[config.mk]
export PLATFORM = ihp-sg13g2
export DESIGN_NAME = instruction_fetch_unit
export DESIGN_NICKNAME = d
export VERILOG_FILES = /design/src/rtl/instruction_fetch_unit.sv
export SDC_FILE = /design/constraint.sdc
export NUM_CORES = 1
export LEC_CHECK = 0
export BUFFER_PORTS_ARGS = -buffer_cell sg13g2_buf_2
export CORE_MARGIN = 35
export CORE_UTILIZATION = 56
export CTS_CLUSTER_SIZE = 4
export DETAILED_ROUTE_END_ITERATION = 16
export PLACE_DENSITY = 0.95
export SLEW_MARGIN = 0
export SYNTH_ARGS = -nofsm -noshare
export SYNTH_HDL_FRONTEND = slang
export SYNTH_SLANG_ARGS = --single-unit
[constraint.sdc]
create_clock -name Clk -period 4.1 [get_ports Clk]
set_input_delay 1.23 -clock Clk [delete_from_list [all_inputs] [get_ports Clk]]
set_output_delay 1.23 -clock Clk [all_outputs]
set_load 0.01 [all_outputs]
[src/rtl/instruction_fetch_unit.sv]
// ---------------------------------------------------------------------------
// instruction_fetch_unit
//
// Multicycle fetch stage. Owns the program counter (PC) and the instruction
// register (IR) and drives the instruction memory byte address. A fetch
// request in IDLE presents the fetch address to memory. The unit then waits
// MEM_WAIT cycles for the combinational read to settle. It then latches the
// word into IR and advances PC by 4. Between fetches, PC can be loaded from
// PC+4, a branch target or a jump target.
//
// Optional feature macro: FETCH_ALIGN_CHECK_EN
//   defined   : misaligned or out-of-range fetch addresses (above ADDR_LIMIT)
//               are rejected. IR is cleared, FetchDone pulses, and the sticky
//               AddrFault flag is set.
//   undefined : no check is made. The low two address bits are forced to 00
//               and AddrFault is tied low.
//
// Parameters
//   RESET_PC     PC / Address value after reset
//   MEM_WAIT     settle cycles between Address update and IR capture (0..15)
//   ADDR_LIMIT   highest legal word byte-address (only with the check built)
//
// Ports
//   Clk           in   rising-edge clock
//   Rst_n         in   asynchronous active-low reset
//   FetchReq      in   start a fetch at current PC (sampled only in IDLE)
//   PCWrite       in   load PC from PCSrc selection (sampled only in IDLE)
//   PCSrc[1:0]    in   00 PC+4, 01 BranchTarget, 10 JumpTarget, 11 hold
//   BranchTarget  in   branch target byte address
//   JumpTarget    in   jump target byte address
//   Instruction   in   read data from instruction memory
//   Address       out  registered byte address to instruction memory
//   IR            out  latched instruction
//   PC            out  current program counter
//   PCPlus4       out  PC + 4 (combinational, wraps modulo 2^32)
//   FetchDone     out  one-cycle pulse after IR has been updated
//   Busy          out  high while waiting for memory
//   AddrFault     out  sticky illegal-address flag
// ---------------------------------------------------------------------------
module instruction_fetch_unit #(
  parameter logic [31:0] RESET_PC = 32'h0000_0000,
  parameter int unsigned MEM_WAIT = 1
`ifdef FETCH_ALIGN_CHECK_EN
  ,
  parameter logic [31:0] ADDR_LIMIT = 32'd1020
`endif
) (
  input  logic        Clk,
  input  logic        Rst_n,
  input  logic        FetchReq,
  input  logic        PCWrite,
  input  logic [1:0]  PCSrc,
  input  logic [31:0] BranchTarget,
  input  logic [31:0] JumpTarget,
  input  logic [31:0] Instruction,
  output logic [31:0] Address,
  output logic [31:0] IR,
  output logic [31:0] PC,
  output logic [31:0] PCPlus4,
  output logic        FetchDone,
  output logic        Busy,
  output logic        AddrFault
);

  typedef enum logic {
    IDLE = 1'b0,
    WAIT = 1'b1
  } state_e;

  localparam logic [3:0] WaitCycles = 4'(MEM_WAIT);

  state_e      state_q, state_d;
  logic [3:0]  cnt_q, cnt_d;
  logic [31:0] pc_q, pc_d;
  logic [31:0] addr_q, addr_d;
  logic [31:0] ir_q, ir_d;
  logic        fetchDone_q, fetchDone_d;

  logic [31:0] srcSel;
  logic [31:0] fetchAddr;

  assign PCPlus4 = pc_q + 32'd4;

  // Candidate PC value selected by PCSrc; 11 keeps PC where it is.
  always_comb begin
    srcSel = pc_q;
    case (PCSrc)
      2'b00:   srcSel = PCPlus4;
      2'b01:   srcSel = BranchTarget;
      2'b10:   srcSel = JumpTarget;
      default: srcSel = pc_q;
    endcase
  end

  // A fetch that coincides with PCWrite goes straight to the new target.
  assign fetchAddr = PCWrite ? srcSel : pc_q;

`ifdef FETCH_ALIGN_CHECK_EN
  logic addrFault_q, addrFault_d;
  logic fetchBad;

  assign fetchBad = (fetchAddr[1:0] != 2'b00) || (fetchAddr > ADDR_LIMIT);
`endif

  always_comb begin
    state_d     = state_q;
    cnt_d       = cnt_q;
    pc_d        = pc_q;
    addr_d      = addr_q;
    ir_d        = ir_q;
    fetchDone_d = 1'b0;
`ifdef FETCH_ALIGN_CHECK_EN
    addrFault_d = addrFault_q;
`endif
    case (state_q)
      IDLE: begin
        if (FetchReq) begin
`ifdef FETCH_ALIGN_CHECK_EN
          // Rejected fetches complete immediately with a zero instruction
          // so the control FSM sees a normal FetchDone handshake.
          if (fetchBad) begin
            ir_d        = 32'h0000_0000;
            fetchDone_d = 1'b1;
            addrFault_d = 1'b1;
          end else begin
            pc_d    = fetchAddr;
            addr_d  = fetchAddr;
            cnt_d   = WaitCycles;
            state_d = WAIT;
          end
`else
          pc_d    = fetchAddr;
          addr_d  = {fetchAddr[31:2], 2'b00};
          cnt_d   = WaitCycles;
          state_d = WAIT;
`endif
        end else if (PCWrite) begin
          pc_d = srcSel;
        end
      end
      WAIT: begin
        if (cnt_q != 4'd0) begin
          cnt_d = cnt_q - 4'd1;
        end else begin
          ir_d        = Instruction;
          pc_d        = PCPlus4;
          fetchDone_d = 1'b1;
          state_d     = IDLE;
        end
      end
      default: state_d = IDLE;
    endcase
  end

  always_ff @(posedge Clk or negedge Rst_n) begin
    if (!Rst_n) begin
      state_q     <= IDLE;
      cnt_q       <= 4'd0;
      pc_q        <= RESET_PC;
      addr_q      <= RESET_PC;
      ir_q        <= 32'h0000_0000;
      fetchDone_q <= 1'b0;
    end else begin
      state_q     <= state_d;
      cnt_q       <= cnt_d;
      pc_q        <= pc_d;
      addr_q      <= addr_d;
      ir_q        <= ir_d;
      fetchDone_q <= fetchDone_d;
    end
  end

`ifdef FETCH_ALIGN_CHECK_EN
  always_ff @(posedge Clk or negedge Rst_n) begin
    if (!Rst_n) begin
      addrFault_q <= 1'b0;
    end else begin
      addrFault_q <= addrFault_d;
    end
  end

  assign AddrFault = addrFault_q;
`else
  assign AddrFault = 1'b0;
`endif

  assign Address   = addr_q;
  assign IR        = ir_q;
  assign PC        = pc_q;
  assign FetchDone = fetchDone_q;
  assign Busy      = (state_q == WAIT);

endmodule

==> flow_metrics.env, run 1 <==
export IMPL_layout_min_cycle_time_ns=3.39
export IMPL_use_metal4_pct=1.11
export IMPL_dp_cells=924
export IMPL_viasPerCell=6.85
export IMPL_max_clock_freq_mhz=295
export IMPL_grt_util_metal3_pct=16.7
export IMPL_avgRoutedWirePerCell_microns=37.3
export IMPL_first_pass_iters=5
export IMPL_clock_skew_ns=0.00580
export IMPL_ant_nets=0
export IMPL_power_frac_clock_pct=18.3
export IMPL_worst_ep_required_time_ns=2.87
export IMPL_grt_max_degree=17
export IMPL_antennaDiodeCount=0
export IMPL_grtUsagemetal2_pct=23.8
export IMPL_min_path_type="reg -> reg"
export IMPL_dr_wl_metal3_microns=16500
export IMPL_cts_root_buf="buf_8"
export IMPL_status="complete, but fails checks"
export IMPL_fp_coreArea_sq_um=19100
export IMPL_min_period_over_period_pct=82.7
export IMPL_stdcell_count=953
export IMPL_finish_instance_area_sq_um=13800
export IMPL_clk_insertion_delay_late_ns=0.30
export IMPL_cap_violations=0
export IMPL_rows=36
export IMPL_nWellTaps=0
export IMPL_cts_setup_buffers=0
export IMPL_tns_ns=0
export IMPL_yosysWarnings=1
export IMPL_drive_above_1_share_pct=26.5
export IMPL_grt_pass1_wl_microns=50300
export IMPL_cts_buffers=17
export IMPL_rsz0062_at_grt="no"
export IMPL_cts_sinks=100
export IMPL_start_util_pct=58.0
export IMPL_leakagePower_nw=437
export IMPL_num_vias=6526
export IMPL_worstSetupEndpointType="output pin"
export IMPL_finalSetupViolCount=0
export IMPL_p_switching_mw=1.58
export IMPL_avgSynthCellArea_sq_um=16.0
export IMPL_nets=1045
export IMPL_placed_area_sq_um=13000
export IMPL_cts_tree="built"
export IMPL_p_sw_share_pct=32.0
export IMPL_synth_distinct_cells=34
export IMPL_die_x_microns=211
export IMPL_slew_headroom_pct=78.7
export IMPL_cp_max_fo=8
export IMPL_critical_path_arrival_ns=2.16
export IMPL_max_slew_worst_pin_slew_ns=0.533
export IMPL_antenna_found_initial=0
export IMPL_hold_violations=0
export IMPL_drc=0
export IMPL_ys_seq_area_share_pct=44.3
export IMPL_drv_fanout=1
export IMPL_track_usage_pct=10.2
export IMPL_drt_iter0_drc=676
export IMPL_maxSlewViolCount=0
export IMPL_start_kind="flip-flop"
export IMPL_p_seq_share_pct=44.6
export IMPL_wl_metal2_microns=15600
export IMPL_pin_count=233
export IMPL_failed_checks="max-fanout violations"
export IMPL_overflow=0
export IMPL_synthCells=693
export IMPL_dpl_worst_slack_ns=1.12
export IMPL_grt_busiest_layer="Metal2"
export IMPL_fp_dieH_microns=211
export IMPL_pwr_share_comb_pct=37.1
export IMPL_p_int_mw=3.36
export IMPL_hpwl_microns=28700
export IMPL_portBuffers=229
export IMPL_critPathKind="reg -> out"
export IMPL_place_congestion=0.625
export IMPL_cts_buffer_depth=2
export IMPL_area_delta_synth_final_pct=24.7
export IMPL_cts_htree_levels=4
export IMPL_cts_hold_buf=0
export IMPL_clk_pin_slew_ns=0.03
export IMPL_drt_total_wl_microns=35500
export IMPL_finalWorstSetupSlack_ns=0.709
export IMPL_hold_ws_ns=0.284
export IMPL_grt_pass1_vias=6175
export IMPL_cts_resized=0
export IMPL_metal4_length_microns=3400
export IMPL_synth_area_sq_um=11100
export IMPL_synth_ff_type="dfrbpq_1"
export IMPL_die_area_sq_um=44300
export IMPL_ir_worst_vdd_v=0.00342
export IMPL_powerDensity_nw_per_um2=357
export IMPL_ys_ff_latch=100
==> worst paths after layout <==
kind / end / start / slack (ns) / cells past startpoint
max in group asynchronous: IR[27]$_DFFE_PN0P_ / Rst_n / 1.91 / 5
min: Address[18]$_DFFE_PN0P_ / Address[18]$_DFFE_PN0P_ / 0.28 / 2
min in group asynchronous: PC[16]$_DFFE_PN0P_ / Rst_n / 1.21 / 1
min reg2reg: Address[18]$_DFFE_PN0P_ / Address[18]$_DFFE_PN0P_ / 0.28 / 2
max: PCPlus4[26] / PC[4]$_DFFE_PN0P_ / 0.71 / 7
max reg2reg: Address[27]$_DFFE_PN0P_ / PC[4]$_DFFE_PN0P_ / 2.00 / 8
==> power groups by stage <==
stage | sequential (mW) | combinational [mW] | clock [mW]
2_1_floorplan | 2.20 | 1.00 | 0
3_3_place_gp | 2.18 | 1.78 | 0
3_5_place_dp | 2.20 | 1.82 | 0
4_1_cts | 2.19 | 1.85 | 0.908
5_1_grt | 2.23 | 1.99 | 0.942
6_report | 2.20 | 1.83 | 0.903
==> final cells by class <==
class / count / area (sq um)
Clock buffer: 17 / 749
Clock inverter: 12 / 65.3
Fill cell: 830 / 5270
Inverter: 38 / 209
Multi-Input combinational cell: 477 / 5220
Sequential cell: 100 / 4900
Tie cell: 3 / 21.8
Timing Repair Buffer: 306 / 2640
==> cell families (layout without fill, tap and decap cells) <==
kind of cell / count (synthesis) / after routing / synth area share [%]
buffers and inverters: 115 / 373 / 8.48
xor gates and xnor gates: 35 / 35 / 4.59
DFF: 100 / 100 / 44.3
muxes: 50 / 50 / 8.20
AOI/OAI and AO/OA: 170 / 170 / 16.0
and+or+nand+nor: 222 / 222 / 18.4
other: 1 / 3 / 0.0656
==> critical path: stages (launching register included) <==
cell and delay, ns:
dfrbpq_1 0.26, and4_1 0.26, buf_1 0.20, nand4_1 0.33, buf_1 0.23, nor3_1 0.29, xnor2_1 0.16, buf_2 0.13
==> cells in the mapped netlist, drive strengths merged (19+ instances only) <==
cell type | count | share of area (%)
nand3 | 26 | 2.1
a221oi | 19 | 2.5
mux2 | 50 | 8.2
nand2 | 53 | 3.5
a21oi | 31 | 2.5
buf | 77 | 6.6
o21ai | 60 | 4.9
inv | 38 | 1.9
a22oi | 49 | 4.8
nor2 | 30 | 2.0
xnor2 | 30 | 3.9
dfrbpq | 100 | 44
nor3 | 24 | 2.0
==> sequential cells by signal, indices dropped and copies added, names as in the netlist <==
name and count:
Address 30, Busy 1, FetchDone 1, IR 32, PC 32, cnt_q 4
==> per-stage QoR <==
| step | total power, mW | util [%] |
|---|---|---|
| 3_3_place_gp | 3.96 | 68.1 |
| 5_1_grt | 5.16 | 72.4 |
| 6_report | 4.94 | 72.4 |
| 4_1_cts | 4.95 | 72.4 |
| 3_5_place_dp | 4.02 | 68.1 |
| 2_1_floorplan | 3.20 | - |
==> cells in the final DEF (no fill, tap or decap), types with 6 or more instances in the layout <==
cell	instances
buf_2	230
a22oi_1	49
nand4_1	13
a21oi_1	31
nand2_1	52
and4_1	10
xnor2_1	30
o21ai_1	60
a21o_1	11
inv_1	49
buf_1	76
mux2_1	50
and2_1	18
nand3_1	26
nand2b_1	14
dfrbpq_1	100
a221oi_1	19
buf_16	16
nor3_1	24
nor4_1	6
nor2_1	30
nor2b_1	12
==> per-layer routing <==
| layer | vias up | part of all wire (%) |
|---|---|---|
| Metal1 | 3034 | - |
| Metal2 | 3034 | 44 |
| Metal3 | 454 | 47 |
| Metal4 | 4 | 9.6 |
| Metal5 | - | 0.053 |
(Power assumes the default switching activity.)
==> run 2: changes to the inputs <==
--- a/config.mk
+++ b/config.mk
@@ -7,10 +7,10 @@
 export LEC_CHECK = 0
 export BUFFER_PORTS_ARGS = -buffer_cell sg13g2_buf_2
 export CORE_MARGIN = 35
-export CORE_UTILIZATION = 56
+export CORE_UTILIZATION = 52
 export CTS_CLUSTER_SIZE = 4
 export DETAILED_ROUTE_END_ITERATION = 16
-export PLACE_DENSITY = 0.95
+export PLACE_DENSITY = 0.94
 export SLEW_MARGIN = 0
 export SYNTH_ARGS = -nofsm -noshare
 export SYNTH_HDL_FRONTEND = slang
==> constraint.sdc (replaced) <==
create_clock -name Clk -period 3.55 [get_ports Clk]
set_input_delay 1.065 -clock Clk [delete_from_list [all_inputs] [get_ports Clk]]
set_output_delay 1.065 -clock Clk [all_outputs]
set_load 0.01 [all_outputs]
==> flow_metrics.env, run 2 (synthesis results as in run 1) <==
export IMPL_p_sw_share_pct=32.2
export IMPL_wl_metal2_microns=16100
export IMPL_first_pass_iters=5
export IMPL_drive_above_1_share_pct=26.4
export IMPL_critPathKind="reg -> out"
export IMPL_failed_checks="max-fanout violations"
export IMPL_final_cell_mix="229 x buf_2, 100 x dfrbpq_1, 77 x buf_1, 60 x o21ai_1, 52 x nand2_1"
export IMPL_cts_tree="built"
export IMPL_grt_max_degree=17
export IMPL_cts_root_buf="buf_8"
export IMPL_layout_min_cycle_time_ns=2.99
export IMPL_clk_insertion_delay_late_ns=0.30
export IMPL_p_seq_share_pct=44.5
export IMPL_hpwl_microns=28900
export IMPL_track_usage_pct=9.79
export IMPL_worst_ep_required_time_ns=2.48
export IMPL_tns_ns=0
export IMPL_ant_nets=0
export IMPL_max_clock_freq_mhz=335
export IMPL_min_path_type="reg -> reg"
export IMPL_drv_fanout=1
export IMPL_pwr_share_comb_pct=37.3
export IMPL_max_slew_worst_pin_slew_ns=0.660
export IMPL_crit_family="simple AND/OR/NAND/NOR gates"
export IMPL_grt_pass1_wl_microns=50200
export IMPL_viasPerCell=6.79
export IMPL_cap_violations=0
export IMPL_status="complete, but fails checks"
export IMPL_cts_sinks=100
export IMPL_grt_pass1_vias=6288
export IMPL_powerDensity_nw_per_um2=414
export IMPL_cts_buffer_depth=2
export IMPL_worst_path_stages=6
export IMPL_pin_count=233
export IMPL_leakagePower_nw=518
export IMPL_path_buf_inv=1
export IMPL_finalSetupViolCount=0
export IMPL_slowest_delay_ns=0.38
export IMPL_start_util_pct=54.4
export IMPL_cts_htree_levels=4
export IMPL_num_vias=6467
export IMPL_worstSetupEndpointType="output pin"
export IMPL_multiInputGateArea_sq_um=5220
export IMPL_drt_total_wl_microns=35900
export IMPL_power_frac_clock_pct=18.2
export IMPL_fillers=932
export IMPL_nets=1045
export IMPL_cp_max_fo=6
export IMPL_drt_iter0_drc=534
export IMPL_crit_path_top_delay_cell="nand4_1"
export IMPL_metal4_length_microns=2410
export IMPL_portBuffers=229
export IMPL_cp_cell_sequence="and4_1 > nand4_1 > nor4_2 > and2_1 > xnor2_1 > buf_2"
export IMPL_final_common_cell="buf_2"
export IMPL_fp_coreArea_sq_um=20300
export IMPL_hold_violations=0
export IMPL_antennaDiodeCount=0
export IMPL_drc=0
export IMPL_power_total_mw=5.72
export IMPL_antenna_found_initial=0
export IMPL_ir_worst_vdd_v=0.0173
export IMPL_rsz0062_at_grt="no"
export IMPL_min_period_over_period_pct=84.2
export IMPL_cts_resized=0
export IMPL_critical_path_arrival_ns=1.92
export IMPL_start_kind="flip-flop"
export IMPL_area_delta_synth_final_pct=24.7
export IMPL_seqCellArea_sq_um=4900
export IMPL_slew_headroom_pct=73.7
export IMPL_cts_hold_buf=0
export IMPL_p_switching_mw=1.84
export IMPL_die_area_sq_um=46600
export IMPL_avgRoutedWirePerCell_microns=37.6
export IMPL_r2r_cells=7
export IMPL_nWellTaps=0
export IMPL_fp_dieH_microns=216
export IMPL_p_int_mw=3.88
export IMPL_whs_path_depth=2
export IMPL_die_x_microns=216
export IMPL_clock_skew_ns=0.0154
export IMPL_maxSlewViolCount=0
export IMPL_rows=37
export IMPL_cts_buffers=17
export IMPL_dr_wl_metal3_microns=17300
export IMPL_clk_pin_slew_ns=0.03
export IMPL_place_congestion=0.633
export IMPL_overflow=0
export IMPL_cts_setup_buffers=0
run 2: changes by cell type in the layout (fill, tap and decap cells not counted):
cell	change
buf_2	-1
buf_1	+1
run 2: per-stage QoR:
stage | setup slack [ns] | instances | utilization (%) | hold slack [ns] | instance area (sq um)
2_1_floorplan | 1.31 | 695 | - | 0.268 | 11100
5_1_grt | 0.410 | 953 | 67.9 | 0.306 | 13800
3_5_place_dp | 0.906 | 924 | 63.9 | 0.281 | 13000
3_3_place_gp | 0.980 | 924 | 63.9 | 0.272 | 13000
6_report | 0.561 | 953 | 67.9 | 0.288 | 13800
4_1_cts | 0.566 | 953 | 67.9 | 0.289 | 13800
run 2: tightest hold or removal path, cell delays in order, from the launching register on:
cell and delay, ns:
dfrbpq_1 0.18, nand2_1 0.04, o21ai_1 0.04
run 2: final timing paths:
path                                         from  slack [ns]                       to
hold reg to reg            Address[8]$_DFFE_PN0P_        0.29   Address[8]$_DFFE_PN0P_
min in group asynchronous                   Rst_n        1.01  Address[18]$_DFFE_PN0P_
setup reg to reg             cnt_q[0]$_DFFE_PN0P_        1.40       IR[22]$_DFFE_PN0P_
hold / removal             Address[8]$_DFFE_PN0P_        0.29   Address[8]$_DFFE_PN0P_
max in group asynchronous                   Rst_n        1.81  Address[22]$_DFFE_PN0P_
setup / recovery                PC[4]$_DFFE_PN0P_        0.56              PCPlus4[29]
run 2: layer usage:
| metal | global-route usage [%] | vias to the layer above | share of wire, % |
|---|---|---|---|
| Metal5 | 0 | - | 0.064 |
| Metal4 | 0.472 | 5 | 6.7 |
| Metal3 | 16.4 | 357 | 48 |
| Metal2 | 22.9 | 3069 | 45 |
| Metal1 | - | 3036 | - |
run 2: cell type report:
type	count	share of cell area, %
clock buffer	17	5.43
clock inverter	12	0.473
inverter	38	1.51
multi-input combinational	477	37.8
sequential	100	35.5
tie	3	0.158
timing repair buffer	306	19.1
run 2: power by group through the flow:
stage               clock, mW  combinational, mW  sequential (mW)
global route             1.09               2.31             2.58
finish                   1.04               2.13             2.54
global placement            0               2.08             2.51
CTS                      1.05               2.14             2.53
floorplan                   0               1.16             2.54
detailed placement          0               2.11             2.54
==> run 3: changes to the inputs <==
--- a/config.mk
+++ b/config.mk
@@ -7,10 +7,10 @@
 export LEC_CHECK = 0
 export BUFFER_PORTS_ARGS = -buffer_cell sg13g2_buf_2
 export CORE_MARGIN = 35
-export CORE_UTILIZATION = 52
+export CORE_UTILIZATION = 47
 export CTS_CLUSTER_SIZE = 4
 export DETAILED_ROUTE_END_ITERATION = 16
-export PLACE_DENSITY = 0.94
+export PLACE_DENSITY = 0.9
 export SLEW_MARGIN = 0
 export SYNTH_ARGS = -nofsm -noshare
 export SYNTH_HDL_FRONTEND = slang
==> constraint.sdc (replaced) <==
create_clock -name Clk -period 2.55 [get_ports Clk]
set_input_delay 0.765 -clock Clk [delete_from_list [all_inputs] [get_ports Clk]]
set_output_delay 0.765 -clock Clk [all_outputs]
set_load 0.01 [all_outputs]
==> flow_metrics.env, run 3 (synthesis results as in run 1) <==
export IMPL_status="complete, but fails checks"
export IMPL_failed_checks="max-fanout violations"
export IMPL_stdcell_count=968
export IMPL_area_delta_synth_final_pct=26.1
export IMPL_final_cell_mix="237 x buf_2, 97 x dfrbpq_1, 83 x buf_1, 60 x o21ai_1, 52 x nand2_1"
export IMPL_power_total_mw=7.97
export IMPL_portBuffers=229
export IMPL_fp_coreArea_sq_um=22600
export IMPL_cts_tree="built"
export IMPL_clock_skew_ns=0.00718
export IMPL_max_clock_freq_mhz=407
export IMPL_tns_ns=0
export IMPL_fp_dieH_microns=223
export IMPL_die_area_sq_um=49900
export IMPL_start_util_pct=49.0
export IMPL_whs_path_depth=2
export IMPL_wl_metal2_microns=15500
export IMPL_top_layer="Metal5"
export IMPL_cp_cell_sequence="and4_2 > nand4_1 > buf_2 > buf_1 > buf_1 > nor3_1 > xor2_1 > buf_2"
export IMPL_seqCellArea_sq_um=4900
export IMPL_min_path_type="reg -> reg"
export IMPL_placed_area_sq_um=13100
export IMPL_nWellTaps=0
export IMPL_avgRoutedWirePerCell_microns=37.0
export IMPL_hold_violations=0
export IMPL_path_buf_inv=4
export IMPL_rows=39
export IMPL_critical_path_arrival_ns=1.69
export IMPL_drt_iter0_drc=513
export IMPL_die_x_microns=223
export IMPL_num_vias=6589
export IMPL_nets=1060
export IMPL_cts_root_buf="buf_8"
export IMPL_ir_worst_vdd_v=0.00654
export IMPL_hpwl_microns=29300
export IMPL_rsz0062_at_grt="no"
export IMPL_antenna_found_initial=0
export IMPL_slowest_delay_ns=0.25
export IMPL_cap_violations=0
export IMPL_cp_max_fo=6
export IMPL_finish_instance_area_sq_um=14000
export IMPL_cts_buffer_depth=2
export IMPL_multiInputGateArea_sq_um=5240
export IMPL_fillers=1134
export IMPL_worstSetupEndpointType="output pin"
export IMPL_track_usage_pct=8.96
export IMPL_ant_nets=0
export IMPL_worst_ep_required_time_ns=1.79
export IMPL_critPathKind="reg -> out"
export IMPL_max_slew_worst_pin_slew_ns=0.620
export IMPL_place_congestion=0.625
export IMPL_overflow=0
export IMPL_final_common_cell="buf_2"
export IMPL_r2r_setup_slack_ns=0.51
export IMPL_pin_count=233
export IMPL_crit_family="simple AND/OR/NAND/NOR gates"
export IMPL_antennaDiodeCount=0
export IMPL_crit_path_top_delay_cell="dfrbpq_1"
export IMPL_drc=0
export IMPL_viasPerCell=6.81
export IMPL_maxSlewViolCount=0
export IMPL_grt_max_degree=17
export IMPL_min_period_over_period_pct=96.3
export IMPL_grt_pass1_vias=6221
export IMPL_dp_cells=934
export IMPL_start_kind="flip-flop"
export IMPL_powerDensity_nw_per_um2=571
export IMPL_slew_headroom_pct=75.3
export IMPL_r2r_cells=7
export IMPL_first_pass_iters=5
export IMPL_cts_buffers=17
export IMPL_clk_insertion_delay_late_ns=0.29
export IMPL_drt_total_wl_microns=35800
export IMPL_dr_wl_metal3_microns=17700
export IMPL_drive_above_1_share_pct=27.6
export IMPL_leakagePower_nw=641
export IMPL_finalSetupViolCount=0
export IMPL_layout_min_cycle_time_ns=2.45
export IMPL_clk_pin_slew_ns=0.03
export IMPL_cts_sinks=100
export IMPL_grt_pass1_wl_microns=50500
export IMPL_drv_fanout=1
export IMPL_metal4_length_microns=2540
export IMPL_worst_path_stages=8
export IMPL_cts_htree_levels=4
[run 3: path summary, 6_finish.rpt]
check / end / startpoint
setup / recovery: PCPlus4[23] / PC[4]$_DFFE_PN0P_
hold / removal: Address[18]$_DFFE_PN0P_ / Address[18]$_DFFE_PN0P_
setup reg to reg: IR[11]$_DFFE_PN0P_ / cnt_q[0]$_DFFE_PN0P_
hold reg to reg: Address[18]$_DFFE_PN0P_ / Address[18]$_DFFE_PN0P_
max in group asynchronous: PC[15]$_DFFE_PN0P_ / Rst_n
min in group asynchronous: IR[5]$_DFFE_PN0P_ / Rst_n
[run 3: area by class of cell]
type / instances / share of cell area, %
clock buffer: 17 / 5.37
timing repair buffer: 321 / 19.8
sequential: 100 / 35.1
clock inverter: 12 / 0.468
multi-input combinational: 477 / 37.5
inverter: 38 / 1.50
tie: 3 / 0.156
[run 3: power by group]
group	total (mW)	internal (mW)	switching [mW]
Combinational	3.00	1.31	1.69
Clock	1.44	0.953	0.489
Sequential	3.53	3.15	0.376
Total	7.97	5.41	2.55
[run 3: routing by layer]
metal,track usage (%),up-vias
Metal1,-,3054
Metal2,19.9,3140
Metal3,15.9,389
Metal4,0.398,6
Metal5,0,-
[run 3: tightest hold or removal path, stage by stage (launching register included)]
cell and delay, ns:
dfrbpq_1 0.17, nand2_1 0.04, o21ai_1 0.04
[run 3: timing repair]
action / 4_1_cts / 5_1_grt
gates resized for setup: 0 / 7
setup endpoints to repair: 0 / 14
hold buffers: 0 / 0
setup buffers: 0 / 5
[run 3: metrics by stage]
step	hold WS, ns	setup slack, ns	utilization (%)
after global routing	0.294	0.00324	61.8
after floorplan	0.268	0.605	-
after global placement	0.272	0.418	57.9
final	0.286	0.0954	61.8
after CTS	0.286	0.0285	61.5
after detailed placement	0.277	0.365	57.9
